$ cat config.mk
export PLATFORM = asap7
export DESIGN_NAME = rot_frame_sched
export DESIGN_NICKNAME = d
export VERILOG_FILES = /design/src/rtl/rot_frame_sched_pkg.sv /design/src/rtl/rot_frame_sched_tx_byte_hs.sv /design/src/rtl/rot_frame_sched.sv
export SDC_FILE = /design/constraint.sdc
export NUM_CORES = 1
export LEC_CHECK = 0
export BUFFER_PORTS_ARGS = -buffer_cell BUFx4_ASAP7_75t_R
export CORE_MARGIN = 0.75
export CORE_UTILIZATION = 35
export CORNER = WC
export CTS_BUF_LIST = BUFx16f_ASAP7_75t_R
export CTS_CLUSTER_SIZE = 10
export DETAILED_ROUTE_END_ITERATION = 6
export PLACE_DENSITY = 0.58
export RECOVER_POWER = 100
export SLEW_MARGIN = 0
export SYNTH_ARGS = -nofsm -noshare
export SYNTH_HDL_FRONTEND = slang
export SYNTH_SLANG_ARGS = --single-unit
$ cat constraint.sdc
# times in ps, capacitances in fF
create_clock -name clk -period 962 [get_ports clk]
set_input_delay 192.4 -clock clk [delete_from_list [all_inputs] [get_ports clk]]
set_output_delay 192.4 -clock clk [all_outputs]
set_load 2 [all_outputs]
$ cat src/rtl/rot_frame_sched_pkg.sv
// Shared types and constants for the rotary telemetry frame scheduler.
// Optional sequence byte is enabled by defining ROT_FRAME_SEQ_EN.
package rot_frame_pkg;

    typedef enum logic [2:0] {IDLE, SNAP, REQ, ACKD, NEXT} state_t;

    localparam logic [7:0] DEF_HEADER = 8'h5A;

    // Total bytes per frame: header, optional sequence byte, counter bytes, checksum.
    function automatic int unsigned frame_len(input int unsigned num_ch,
                                              input int unsigned cnt_bits,
                                              input bit          seq_en);
        return (seq_en ? 32'd3 : 32'd2) + (num_ch * cnt_bits) / 8;
    endfunction

endpackage

$ cat src/rtl/rot_frame_sched_tx_byte_hs.sv
// Single-byte start/busy handshake towards uart_tx.
// The byte is latched on i_go and held until the transfer completes;
// tx_start is withheld while uart_tx is still busy from a previous byte.
module tx_byte_hs
    import rot_frame_pkg::*;
(
    input  logic       clk,
    input  logic       rst_n,
    input  logic       i_go,
    input  logic [7:0] i_byte,
    input  logic       i_tx_busy,
    output logic       o_tx_start,
    output logic [7:0] o_tx_data,
    output logic       o_done
);

    state_t     r_state;
    logic       r_start;
    logic [7:0] r_data;
    logic       r_done;

    // Handshake sequencer: REQ holds start until busy is seen, ACKD waits for busy to fall.
    always_ff @(posedge clk or negedge rst_n) begin
        if (!rst_n) begin
            r_state <= IDLE;
            r_start <= 1'b0;
            r_data  <= '0;
            r_done  <= 1'b0;
        end else begin
            r_done <= 1'b0;
            case (r_state)
                IDLE: begin
                    if (i_go) begin
                        r_data  <= i_byte;
                        r_start <= ~i_tx_busy;
                        r_state <= REQ;
                    end
                end
                REQ: begin
                    if (!r_start) begin
                        if (!i_tx_busy) r_start <= 1'b1;
                    end else if (i_tx_busy) begin
                        r_start <= 1'b0;
                        r_state <= ACKD;
                    end
                end
                ACKD: begin
                    if (!i_tx_busy) begin
                        r_done  <= 1'b1;
                        r_state <= IDLE;
                    end
                end
                default: r_state <= IDLE;
            endcase
        end
    end

    assign o_tx_start = r_start;
    assign o_tx_data  = r_data;
    assign o_done     = r_done;

endmodule

$ cat src/rtl/rot_frame_sched.sv
// Frame scheduler: snapshots channel counters once per slot and serialises
// header, counter bytes (channel 0 first, LSB first) and an 8-bit checksum.
// Define ROT_FRAME_SEQ_EN to insert a rolling sequence byte after the header.
module rot_frame_sched
    import rot_frame_pkg::*;
#(
    parameter int unsigned NUM_CH   = 3,
    parameter int unsigned CNT_BITS = 24,
    parameter int unsigned PERIOD   = 256,
    parameter logic [7:0]  HEADER   = DEF_HEADER
) (
    input  logic                       clk,
    input  logic                       rst_n,
    input  logic                       enable,
    input  logic                       frame_tick,
    input  logic [NUM_CH*CNT_BITS-1:0] cnt_bus,
    input  logic                       tx_busy,
    output logic                       tx_start,
    output logic [7:0]                 tx_data,
    output logic                       frame_done,
    output logic                       overrun,
    input  logic                       overrun_clr
);

`ifdef ROT_FRAME_SEQ_EN
    localparam bit SEQ_EN = 1'b1;
`else
    localparam bit SEQ_EN = 1'b0;
`endif
    localparam int unsigned FLEN   = frame_len(NUM_CH, CNT_BITS, SEQ_EN);
    localparam int unsigned NBYTES = (NUM_CH * CNT_BITS) / 8;
    localparam int unsigned DBASE  = SEQ_EN ? 2 : 1;

    state_t                      r_state;
    logic [15:0]                 r_slot;
    logic [NUM_CH*CNT_BITS-1:0]  r_snap;
    logic [7:0]                  r_cs;
    logic [5:0]                  r_idx;
    logic                        r_go;
    logic                        r_frame_done;
    logic                        r_overrun;
`ifdef ROT_FRAME_SEQ_EN
    logic [7:0]                  r_seq;
`endif

    logic       w_slot;
    logic       w_last;
    logic       w_is_data;
    logic [7:0] w_byte;
    logic       w_hs_done;

    assign w_slot    = enable & frame_tick & (r_slot == 16'(PERIOD - 1));
    assign w_last    = (r_idx == 6'(FLEN - 1));
    assign w_is_data = (r_idx != '0) && !w_last;

    // Byte for the current index; the checksum slot falls through to r_cs.
    always_comb begin
        w_byte = r_cs;
        if (r_idx == '0) w_byte = HEADER;
`ifdef ROT_FRAME_SEQ_EN
        if (r_idx == 6'd1) w_byte = r_seq;
`endif
        for (int unsigned k = 0; k < NBYTES; k++) begin
            if (r_idx == 6'(k + DBASE)) w_byte = r_snap[k*8 +: 8];
        end
    end

    // Slot counter paced by frame_tick; held at zero while disabled.
    always_ff @(posedge clk or negedge rst_n) begin
        if (!rst_n) begin
            r_slot <= '0;
        end else if (!enable) begin
            r_slot <= '0;
        end else if (frame_tick) begin
            r_slot <= w_slot ? '0 : r_slot + 16'd1;
        end
    end

    // Frame sequencer; the byte handshake itself lives in tx_byte_hs (covers REQ/ACKD).
    always_ff @(posedge clk or negedge rst_n) begin
        if (!rst_n) begin
            r_state      <= IDLE;
            r_snap       <= '0;
            r_cs         <= '0;
            r_idx        <= '0;
            r_go         <= 1'b0;
            r_frame_done <= 1'b0;
            r_overrun    <= 1'b0;
`ifdef ROT_FRAME_SEQ_EN
            r_seq        <= '0;
`endif
        end else begin
            r_go         <= 1'b0;
            r_frame_done <= 1'b0;
            // A slot landing on the final NEXT cycle is dropped silently, not flagged.
            if (w_slot && (r_state != IDLE) && !((r_state == NEXT) && w_last))
                r_overrun <= 1'b1;
            else if (overrun_clr)
                r_overrun <= 1'b0;
            case (r_state)
                IDLE: begin
                    if (w_slot) r_state <= SNAP;
                end
                SNAP: begin
                    r_snap  <= cnt_bus;
                    r_cs    <= '0;
                    r_idx   <= '0;
                    r_go    <= 1'b1;
                    r_state <= REQ;
                end
                REQ: begin
                    if (w_hs_done) r_state <= NEXT;
                end
                NEXT: begin
                    if (w_is_data) r_cs <= r_cs + w_byte;
                    if (w_last) begin
                        r_frame_done <= 1'b1;
                        r_idx        <= '0;
`ifdef ROT_FRAME_SEQ_EN
                        r_seq        <= r_seq + 8'd1;
`endif
                        r_state      <= IDLE;
                    end else begin
                        r_idx   <= r_idx + 6'd1;
                        r_go    <= 1'b1;
                        r_state <= REQ;
                    end
                end
                default: r_state <= IDLE;
            endcase
        end
    end

    tx_byte_hs u_hs (
        .clk        (clk),
        .rst_n      (rst_n),
        .i_go       (r_go),
        .i_byte     (w_byte),
        .i_tx_busy  (tx_busy),
        .o_tx_start (tx_start),
        .o_tx_data  (tx_data),
        .o_done     (w_hs_done)
    );

    assign frame_done = r_frame_done;
    assign overrun    = r_overrun;

endmodule

======== After elaboration in Yosys (flattened, before gate mapping) ========
Cells that the tools add are included.
operators by class
  multiplexer cells ....................... 36
  $add $sub $neg .......................... 3
  bitwise logic cells ..................... 3
  equal/unequal tests ..................... 24
  reduce and logical (&&, ||, !) cells .... 19
operators with widths
  kind                                                                     count
  8-bit two-way mux                                                        11
  16-bit two-way mux                                                       3
  6-bit by 3-bit equality test with 1-bit output (second input constant)   4
  6-bit by 4-bit equality test with 1-bit output (second input constant)   3
  3-bit two-way mux                                                        6
  16-bit by 1-bit adder with 16-bit output (second input constant)         1
  16-bit by 8-bit equality test with 1-bit output (second input constant)  1
  8-bit one-hot mux with 2 select lines                                    1
  6-bit by 2-bit equality test with 1-bit output (second input constant)   2
  3-bit one-hot mux with 4 select lines                                    1
  6-bit one-hot mux with 2 select lines                                    1
  2-bit != test (second input constant)                                    5
  3-bit by 2-bit equality test with 1-bit output (second input constant)   3
  3-bit one-hot mux with 3 select lines                                    1
  8-bit adder                                                              1
  1-bit two-way mux                                                        8
  2-bit AND reduction                                                      4
  6-bit by 1-bit adder with 6-bit output (second input constant)           1
  6-bit by 1-bit equality test with 1-bit output (second input constant)   1
  3-bit logical NOT                                                        2
  6-bit logical NOT                                                        1
  6-bit two-way mux                                                        1
  2-bit by 1-bit != test with 1-bit output (second input constant)         3
  2-bit nonzero test                                                       3
  11 further kinds                                                         17
storage, ports and cells
  register bits ........................... 121
  output and inout port bits .............. 11
  word-level logic and storage cells ...... 97

======== Depth between registers and ports, before layout ========
Gate-level depths: netlist of the first run.
  depth after elaboration ................. 14
  gate-level depth with buffers ........... 15

======== By module ========
From an unflattened synthesis of the first run, not the netlist that was laid out.
unflattened totals
  cell total of the unflattened synthesis .. 645
  area total of the unflattened synthesis .. 95.455 um^2
by module, submodules not included
  module           times used  area each (um^2)  cells each
  rot_frame_sched  1           87.320            592
  tx_byte_hs       1           8.136             53

======== Worst setup path before layout of the first run ========
Ideal clock, no wire load.
  path kind ............................... register to register
  from .................................... reg r_idx[2]
  to ...................................... reg r_cs[6]
  clock period less this slack ............ 732.1 ps
  cell stages (with the launch flop) ...... 15
  arrival time ............................ 695.6 ps
  library setup time ...................... 36.5 ps
  path buffers ............................ 1
  path slack .............................. 229.9 ps
  cell sequence ........................... DFFASRHQNx1 > INVx2 > OR4x2 > BUFx5 > OA211x2 > OA211x2 > NOR2x2 > INVx4 > FAx1 > MAJx2 > MAJx2 > AO221x1 > AND2x2 > XNOR2x2 > OAI21x1
between the ends
  cells in the longest elaborated chain, start to end .. 14
  elaborated cells between the ends (all ways) .. 29
  classes of those cells .................. add/sub (1); eq/ne (11); mux (12); reduce/logical (5)
ends and longest elaborated chain
  element                                line                    RTL
  from (decl)                            rot_frame_sched.sv:38   logic [5:0] r_idx;
  from (signal assigned)                 rot_frame_sched.sv:124  r_idx <= r_idx + 6'd1;
  6-bit logical NOT                      rot_frame_sched.sv:59   if (r_idx == '0) w_byte = HEADER;
  8-bit two-way mux                      rot_frame_sched.sv:59
  8-bit two-way mux (9 in series)        rot_frame_sched.sv:64   if (r_idx == 6'(k + DBASE)) w_byte = r_snap[k*8 +: 8];
  8-bit adder                            rot_frame_sched.sv:115  if (w_is_data) r_cs <= r_cs + w_byte;
  8-bit two-way mux                      rot_frame_sched.sv:115
  8-bit one-hot mux with 2 select lines  rot_frame_sched.sv:100  case (r_state)
  to (signal assigned)                   rot_frame_sched.sv:115
  to (decl)                              rot_frame_sched.sv:37   logic [7:0] r_cs;
Several ways; a longest one is shown, not always the timed one. The select of a mux whose other input is x is not followed.
A chain may end at the register's enable or synchronous reset.

======== Worst setup path after layout of the first run ========
  from .................................... reg r_idx[1]
  to ...................................... reg r_cs[6]
Same word-level chain as after synthesis.

==> results of run 1 <==
[path summary, 6_finish.rpt]
check	from	endpoint	slack, ps	cells past startpoint
max	r_idx[1]	r_cs[6]	146	13
min	u_hs.o_tx_data[2]	u_hs.o_tx_data[2]	84	1
max reg2reg	r_idx[1]	r_cs[6]	146	13
min reg2reg	u_hs.o_tx_data[2]	u_hs.o_tx_data[2]	84	1
max in group asynchronous	rst_n	r_snap[65]	419	2
min in group asynchronous	rst_n	r_snap[15]	177	1
[layout make-up]
| cell class | count | area share (%) |
|---|---|---|
| clock buffer | 17 | 4.55 |
| clock inverter | 13 | 0.706 |
| inverter | 54 | 2.08 |
| multi-input combinational | 466 | 39.3 |
| sequential | 120 | 38.0 |
| tap | 124 | 3.02 |
| tie | 120 | 4.38 |
| timing repair buffer | 96 | 7.94 |
[per-stage QoR]
| stage | hold WS [ps] | area, µm² | total power, mW | worst slack [ps] | util, % |
|---|---|---|---|---|---|
| 2_1_floorplan | 81.1 | 104 | 0.0693 | 230 | - |
| 5_1_grt | 86.8 | 120 | 0.236 | 123 | 42.6 |
| 3_3_place_gp | 84.8 | 114 | 0.0787 | 175 | 40.4 |
| 3_5_place_dp | 85.6 | 114 | 0.0787 | 165 | 40.4 |
| 4_1_cts | 85.5 | 120 | 0.231 | 157 | 42.7 |
| 6_report | 83.7 | 120 | 0.229 | 146 | 42.6 |
[sequential cells by signal, indices dropped and copies added (netlist names)]
register	flops
r_state	3
r_idx	6
r_slot	16
r_cs	8
overrun	1
r_go	1
u_hs.r_state	2
r_snap	72
u_hs.o_tx_start	1
frame_done	1
u_hs.o_tx_data	8
u_hs.o_done	1
[power breakdown]
| group | total, mW | switching [mW] | internal, mW |
|---|---|---|---|
| clock | 0.151 | 0.0538 | 0.0974 |
| sequential | 0.0635 | 0.000222 | 0.0630 |
| combinational | 0.0138 | 0.00658 | 0.00613 |
| total | 0.229 | 0.0606 | 0.167 |
[synth_stat cells, types with 3 or more instances]
| library cell | count |
|---|---|
| AND2x2 | 33 |
| AND3x1 | 27 |
| AND4x1 | 11 |
| AO21x1 | 108 |
| AO221x1 | 5 |
| AO221x2 | 3 |
| AO32x1 | 4 |
| AOI211x1 | 5 |
| AOI21x1 | 4 |
| AOI221x1 | 3 |
| BUFx2 | 27 |
| BUFx3 | 3 |
| BUFx5 | 5 |
| BUFx6f | 4 |
| DFFASRHQNx1 | 120 |
| INVx1 | 50 |
| MAJx2 | 4 |
| NAND2x1 | 34 |
| NOR2x1 | 63 |
| OA211x2 | 15 |
| OA21x2 | 44 |
| OA22x2 | 6 |
| OA31x2 | 3 |
| OAI21x1 | 18 |
| OR2x2 | 14 |
| OR2x4 | 3 |
| OR3x1 | 26 |
| XNOR2x2 | 4 |
| XOR2x2 | 5 |
[routing by layer]
layer	vias to the layer above	track usage (%)	part of all wire [%]
M5	0	2.26	2.5
M4	64	1.90	6.0
M6	0	0	0
M2	3918	19.5	43
M3	334	14.9	49
M1	2626	-	-
M7	-	0	0
[kinds of logic (layout without fill, tap and decap cells)]
family,Yosys count,after routing
AOI/OAI and AO/OA,227,227
buffers and inverters,96,180
and+or+nand+nor,224,224
DFF,120,120
other,1,120
xor gates and xnor gates,10,10
adders and majority gates,5,5
[critical path, cell delays in order, from the launching register on]
cell,delay (ps)
DFFASRHQNx1,150
INVx2,28
OR5x1,111
OA211x2,78
OA211x2,59
NOR2x1,42
INVx4,20
FAx1,48
MAJx2,57
MAJx2,37
AO221x1,36
AND2x2,37
XNOR2x2,55
OAI21x1,18
==> results.yml, run 1 <==
synthesis:
  synthAdderAreaFrac_pct: 0.736
  synthTopCellsByArea: "DFFASRHQNx1, AO21x1, NOR2x1"
  ys_async_sr_fraction_pct: 100
  synth.distinct_cells: 52
  synth_area_leader_cell: "DFFASRHQNx1"
  yosys.area_share.simple_pct: 20.5
  syn_area_um2: 99.0
  ys_warn_count: 1
  postSynthCellCount: 683
  synth-compound-area-share_pct: 24.7
  synth-seq-cells: 120
  seq_area_frac_synth_pct: 45.9
  synth_comb_area_leader: "compound AO/OA/AOI/OAI gates"
  synthFlopType: "DFFASRHQNx1"
  synth_top_area_share_pct: 45.9
  avgSynthCellArea_um2: 0.145
  synth_xor_area_share_pct: 1.63
timing:
  max_freq_ghz: 1.22
  rsz0062_at_grt: "no"
  drv_slew: 186
  tightest_slew_ps: 592
  clock_skew_ps: 8.94
  post-route-min-period_ps: 816
  setup_violations: 0
  max_slew_margin_pct: -85.1
  hold_viol: 0
  fin_tns_setup_ps: 0
  fin_crit_sh_pct: 84.9
detailed_routing:
  totalWireLength_um: 2120
  drc_errors: 0
  wl_m2_um: 909
  dr_wl_m4_um: 127
  first_pass_iters: 4
  wl_per_cell_um: 2.10
  postRouteAntennaNets: 0
  m3_length_um: 1030
  num_vias: 6942
  drt-initial-drc-count: 219
  viasPerCell: 6.87
cts:
  postCtsSetupBuffers: 0
  insertion_delay_ps: 84
  ctsResizeCount: 0
  cts.sinks: 120
  htree_levels: 4
  clkSlewWorstSetupHoldPaths_ps: 15
  root_buffer: "BUFx16f"
  postCtsHoldBufs: 0
  cts_buffers: 17
  cts_tree: "built"
  cts_buffer_depth: 2
setup_path:
  startpoint_type: "register"
  criticalPathCategory: "reg2reg"
  worstPathArrival_ps: 860
  critPathCaptureType: "register"
  worst_ep_required_time_ps: 1006
  cp_max_fo: 13
power_and_ir_drop:
  powerDensity_mw_per_mm2: 1910
  power_leakage_nw: 1460
  ir_drop_v: 0.00141
layout:
  final_layout_size_suffix_gt1_share_pct: 30.9
  regArea_um2: 45.5
  final-instance-count-excl-fill: 1010
  diodes: 0
  fillers: 1425
  area_growth_syn_to_layout_pct: 20.9
  multiInputGateArea_um2: 47.1
  final_cell_mix: "DFFASRHQNx1, TIEHIx1, AO21x1"
  fin_nets: 954
place:
  place_inst: 980
  dp_hpwl_um: 1580
  gp_congestion: 0.567
  portBuffers: 88
status:
  violations: "max-slew violations"
  outcome: "finished, violations left"
hold_path:
  hp-class: "reg2reg"
floorplanning:
  rows: 62
  die_width_um: 18.3
  die_h_um: 18.3
  start_util_pct: 35.2
  core_um2: 281
  die_area_um2: 336
  ios: 89
job:
  maxCapViolations: 0
global_routing:
  track_usage_pct: 7.84
  grt_max_degree: 85
  grt_pass1_vias: 6294
  grt_pass1_wl_um: 3330
  grt_overflow: 0
Note: power is estimated with default switching activity, not from simulation.
==> inputs of run 2 (changes only) <==
PLACE_DENSITY = 0.6   (was 0.58)
clock period = 680 ps   (was 962 ps; I/O delays follow)
==> run 2 against run 1 <==
  * The run ends with max-slew violations, negative setup slack unresolved
  * Clock-buffer cell count unchanged
  * Power increased by 50%
  * Largest cell class unchanged
  * Non-clock buffer count increased by 77
  * Routed wire length increased by 4.1%
  * Utilization increased by 2.8 points
  * Worst setup slack got worse by 170 ps
==> results.yml, run 2 (synthesis results as in run 1) <==
detailed_routing:
  drc_errors: 0
  viasPerCell: 6.70
  wl_per_cell_um: 2.03
  first_pass_iters: 4
  totalWireLength_um: 2210
  postRouteAntennaNets: 0
  num_vias: 7292
  drt-initial-drc-count: 164
layout:
  diodes: 0
  largest_reg_flops: 72
  final-instance-count-excl-fill: 1089
  area_growth_syn_to_layout_pct: 28.8
  fin_nets: 1031
  largestRegisters: "r_snap (72), r_slot (16)"
  final_layout_size_suffix_gt1_share_pct: 37.0
  fillers: 1427
  final_util_pct: 45.4
  final_cell_mix: "DFFASRHQNx1, TIEHIx1, AO21x1"
  finalInstanceArea_um2: 128
  regMostFlops: "r_snap"
timing:
  fin_crit_sh_pct: 103
  setup_violations: 4
  drv_slew: 111
  whs_ps: 85.4
  tightest_slew_ps: 523
  max_freq_ghz: 1.43
  max_slew_margin_pct: -63.5
  post-route-min-period_ps: 700
  rsz0062_at_grt: "yes"
  hold_viol: 0
  clock_skew_ps: 11.3
  fin_ws_ps: -20.4
setup_path:
  worst_ep_required_time_ps: 728
  crit_slowest_cell: "DFFASRHQNx1"
  criticalPathCategory: "reg2reg"
  r2r-start: "r_idx[0]"
  startpoint_type: "register"
  cp_max_fo: 7
  worstPathArrival_ps: 748
  crit_start: "r_idx[0]"
  critPathCaptureType: "register"
  max_stage_delay_ps: 118
  cp_num_buf_inv: 1
  crit_family: "simple AND/OR/NAND/NOR gates"
  crit_path_cell_trace: "NAND2x1, OR4x2, OA211x2, OA211x2, NOR2x2, INVx4, FAx1, MAJx2, MAJx2, AO221x1, AND2x2, XNOR2x2, OAI21x1"
power_and_ir_drop:
  switching_share_pct: 28.8
  powerDensity_mw_per_mm2: 2690
  p_total_mw: 0.342
  p_switching_mw: 0.0987
  power_leakage_nw: 1660
  ir_drop_v: 0.00216
  power_frac_comb_pct: 5.7
  sequentialPowerShare_pct: 26.2
  clkPwrFrac_pct: 68.1
  intPower_mw: 0.242
hold_path:
  hp-class: "reg2reg"
  hp-start: "u_hs.o_tx_data[5]"
floorplanning:
  ios: 89
  core_um2: 281
  start_util_pct: 35.2
  die_width_um: 18.3
  rows: 62
  die_h_um: 18.3
  die_area_um2: 336
cts:
  cts_buffer_depth: 2
  clkSlewWorstSetupHoldPaths_ps: 17
  cts_buffers: 17
  cts.sinks: 120
  cts_tree: "built"
  root_buffer: "BUFx16f"
  postCtsHoldBufs: 0
  insertion_delay_ps: 87
  htree_levels: 4
global_routing:
  grt_overflow: 0
  grt_max_degree: 75
  grt_pass1_vias: 6779
  grt_pass1_wl_um: 3430
  track_usage_pct: 8.08
place:
  place_area_um2: 119
  place_inst: 1045
  dp_hpwl_um: 1700
  gp_congestion: 0.580
  portBuffers: 88
status:
  violations: "max-slew violations, negative setup slack"
  outcome: "finished, violations left"
job:
  maxCapViolations: 0
[run 2: stage by stage]
step           setup slack, ps  setup TNS (ps)
6_report                 -20.4           -60.1
5_1_grt                  -34.4            -118
4_1_cts                  -16.5           -45.8
3_5_place_dp             -24.6           -68.9
3_3_place_gp             -14.5           -38.1
2_1_floorplan            -39.9           -62.2
[run 2: what timing repair did]
action	CTS	global route
setup buffers	11	1
gates resized for setup	10	4
hold endpoints to repair	0	0
endpoints found under the setup margin	4	4
pin swaps	11	11
[run 2: area by class of cell]
cell class	count	area, µm²	share of cell area, %
tap	124	3.62	2.84
timing repair buffer	173	15.9	12.5
clock buffer	17	5.45	4.28
sequential	120	45.5	35.7
tie	120	5.25	4.12
inverter	54	2.51	1.97
multi-input combinational	466	47.2	37.0
clock inverter	15	2.10	1.65
[run 2: power by group through the flow]
stage / sequential, mW / combinational [mW] / clock [mW]
2_1_floorplan: 0.0913 / 0.00622 / 0
6_report: 0.0896 / 0.0195 / 0.233
4_1_cts: 0.0896 / 0.0198 / 0.236
3_5_place_dp: 0.0914 / 0.0197 / 0
5_1_grt: 0.0895 / 0.0208 / 0.242
3_3_place_gp: 0.0914 / 0.0197 / 0
[run 2: final timing paths]
kind	end	slack, ps	cells past startpoint
worst max register to register	r_cs[6]	-20	13
min in group asynchronous	r_snap[68]	148	2
worst min-delay path	u_hs.o_tx_data[5]	85	1
worst min register to register	u_hs.o_tx_data[5]	85	1
max in group asynchronous	r_slot[9]	363	2
worst max-delay path	r_cs[6]	-20	13
[run 2: per-layer routing]
| metal | GRT usage (%) | routed length [µm] |
|---|---|---|
| M2 | 19.0 | 911 |
| M3 | 16.3 | 1090 |
| M4 | 1.89 | 150 |
| M5 | 2.24 | 54 |
| M6 | 0 | 0 |
| M7 | 0 | 0 |
==> inputs of run 3 (changes only) <==
CELL_PAD_IN_SITES_DETAIL_PLACEMENT = 2   (was default)
CELL_PAD_IN_SITES_GLOBAL_PLACEMENT = 2   (was default)
PLACE_DENSITY = 0.8   (was 0.6)
==> run 3 against run 2 <==
  * Power is 0.15% higher
  * The flow still finishes with violations (max-slew violations, negative setup slack)
  * Combinational power hardly changed
  * Final cell count is 0.28% lower
  * Clock skew is 1.2 ps lower
  * Clock power hardly changed
  * Utilization hardly changed
  * Sequential share of layout area hardly changed
  * Critical endpoint unchanged
  * Register-to-register slack worse by 14 ps
  * Highest routed layer unchanged
  * Design area hardly changed
  * Largest cell class unchanged
  * Global-route usage is 1.1 points higher
==> results.yml, run 3 (synthesis results as in run 1) <==
floorplanning:
  ios: 89
  start_util_pct: 35.2
  die_h_um: 18.3
  die_width_um: 18.3
  rows: 62
  core_um2: 281
  die_area_um2: 336
layout:
  final-instance-count-excl-fill: 1086
  largestRegisters: "r_snap (72), r_slot (16)"
  finalInstanceArea_um2: 127
  fillers: 1769
  diodes: 0
  fin_nets: 1028
  final_cell_mix: "DFFASRHQNx1, TIEHIx1, AO21x1"
  final_layout_size_suffix_gt1_share_pct: 37.3
  area_growth_syn_to_layout_pct: 28.7
  regMostFlops: "r_snap"
  largest_reg_flops: 72
  final_util_pct: 45.3
setup_path:
  cp_max_fo: 4
  reg2regPathDepth: 13
  startpoint_type: "register"
  critPathCaptureType: "register"
  criticalPathCategory: "reg2reg"
  worst_ep_required_time_ps: 724
  worstPathArrival_ps: 758
cts:
  htree_levels: 4
  cts_tree: "built"
  postCtsHoldBufs: 0
  cts_buffer_depth: 2
  root_buffer: "BUFx16f"
  cts_buffers: 17
  insertion_delay_ps: 85
  cts.sinks: 120
  clkSlewWorstSetupHoldPaths_ps: 17
hold_path:
  hp-class: "reg2reg"
  hold_depth: 1
power_and_ir_drop:
  sequentialPowerShare_pct: 26.1
  power_frac_comb_pct: 5.7
  power_leakage_nw: 1650
  switching_share_pct: 29.1
  intPower_mw: 0.241
  clkPwrFrac_pct: 68.2
  ir_drop_v: 0.00231
  p_switching_mw: 0.0999
  powerDensity_mw_per_mm2: 2690
place:
  place_area_um2: 119
  place_inst: 1041
  dp_hpwl_um: 1850
  gp_congestion: 0.565
  portBuffers: 88
detailed_routing:
  first_pass_iters: 4
  viasPerCell: 6.84
  postRouteAntennaNets: 0
  drt-initial-drc-count: 203
  wl_per_cell_um: 2.29
  totalWireLength_um: 2490
  drc_errors: 0
  num_vias: 7432
timing:
  hold_viol: 0
  drv_slew: 154
  whs_ps: 84.1
  fin_ws_ps: -34.1
  rsz0062_at_grt: "yes"
  clock_skew_ps: 10.1
  tightest_slew_ps: 590
  setup_violations: 4
  max_freq_ghz: 1.40
  max_slew_margin_pct: -84.4
  fin_crit_sh_pct: 105
  post-route-min-period_ps: 714
global_routing:
  grt_max_degree: 84
  grt_overflow: 0
  grt_pass1_wl_um: 3910
  track_usage_pct: 9.15
  grt_pass1_vias: 7410
status:
  outcome: "finished, violations left"
  violations: "max-slew violations, negative setup slack"
job:
  maxCapViolations: 0
run 3: worst max-delay path, cell delays in order, from the launching register on:
cell         delay [ps]
DFFASRHQNx1         109
BUFx3                47
OR5x1                72
OA211x2              61
OA211x2              64
NOR2x2               27
INVx4                16
FAx1                 47
MAJx2                50
MAJx2                36
AO221x1              33
AND2x2               36
XNOR2x2              56
OAI21x1              19
run 3: repair_timing:
item | 4_1_cts | 5_1_grt
setup buffers | 10 | 3
setup endpoints to repair | 4 | 4
pin swaps | 8 | 5
gates resized for setup | 8 | 7
endpoints found under the hold margin | 0 | 0
run 3: power groups by stage:
stage               combinational (mW)  clock (mW)  sequential (mW)
global placement                0.0197           0           0.0913
global route                    0.0209       0.243           0.0895
detailed placement              0.0197           0           0.0914
CTS                             0.0198       0.237           0.0896
floorplan                      0.00622           0           0.0913
finish                          0.0196       0.234           0.0896
run 3: metal layers:
layer / vias to the layer above / wire length [µm] / track usage (%)
M1: 2776 / - / -
M3: 321 / 1280 / 19.3
M4: 60 / 143 / 2.24
M6: 0 / 0 / 0
M5: 0 / 52 / 2.11
M2: 4275 / 1000 / 20.9
M7: - / 0 / 0
run 3: path summary, 6_finish.rpt:
| kind | from | endpoint | slack (ps) |
|---|---|---|---|
| worst max-delay path | r_idx[3] | r_cs[6] | -34 |
| worst min-delay path | u_hs.o_tx_data[5] | u_hs.o_tx_data[5] | 84 |
| worst max register to register | r_idx[3] | r_cs[6] | -34 |
| worst min register to register | u_hs.o_tx_data[5] | u_hs.o_tx_data[5] | 84 |
| max in group asynchronous | rst_n | r_snap[43] | 201 |
| min in group asynchronous | rst_n | r_snap[66] | 165 |
run 3: area by class of cell:
| class | count | area (µm²) | area share [%] |
|---|---|---|---|
| tie cells | 120 | 5.25 | 4.12 |
| well taps | 124 | 3.62 | 2.84 |
| repair buffers | 170 | 15.6 | 12.2 |
| multi-input cells | 466 | 47.3 | 37.1 |
| clock buffers | 17 | 5.45 | 4.28 |
| inverters | 54 | 2.51 | 1.97 |
| clock inverters | 15 | 2.26 | 1.77 |
| flip-flops and latches | 120 | 45.5 | 35.7 |
run 3: per-stage QoR:
step | worst slack (ps) | setup TNS, ps | power (mW)
after floorplan | -39.9 | -62.2 | 0.0976
after global placement | -18.3 | -41.9 | 0.111
after detailed placement | -28.8 | -70.0 | 0.111
after CTS | -26.8 | -65.5 | 0.346
after global routing | -50.8 | -142 | 0.354
final | -34.1 | -83.8 | 0.343
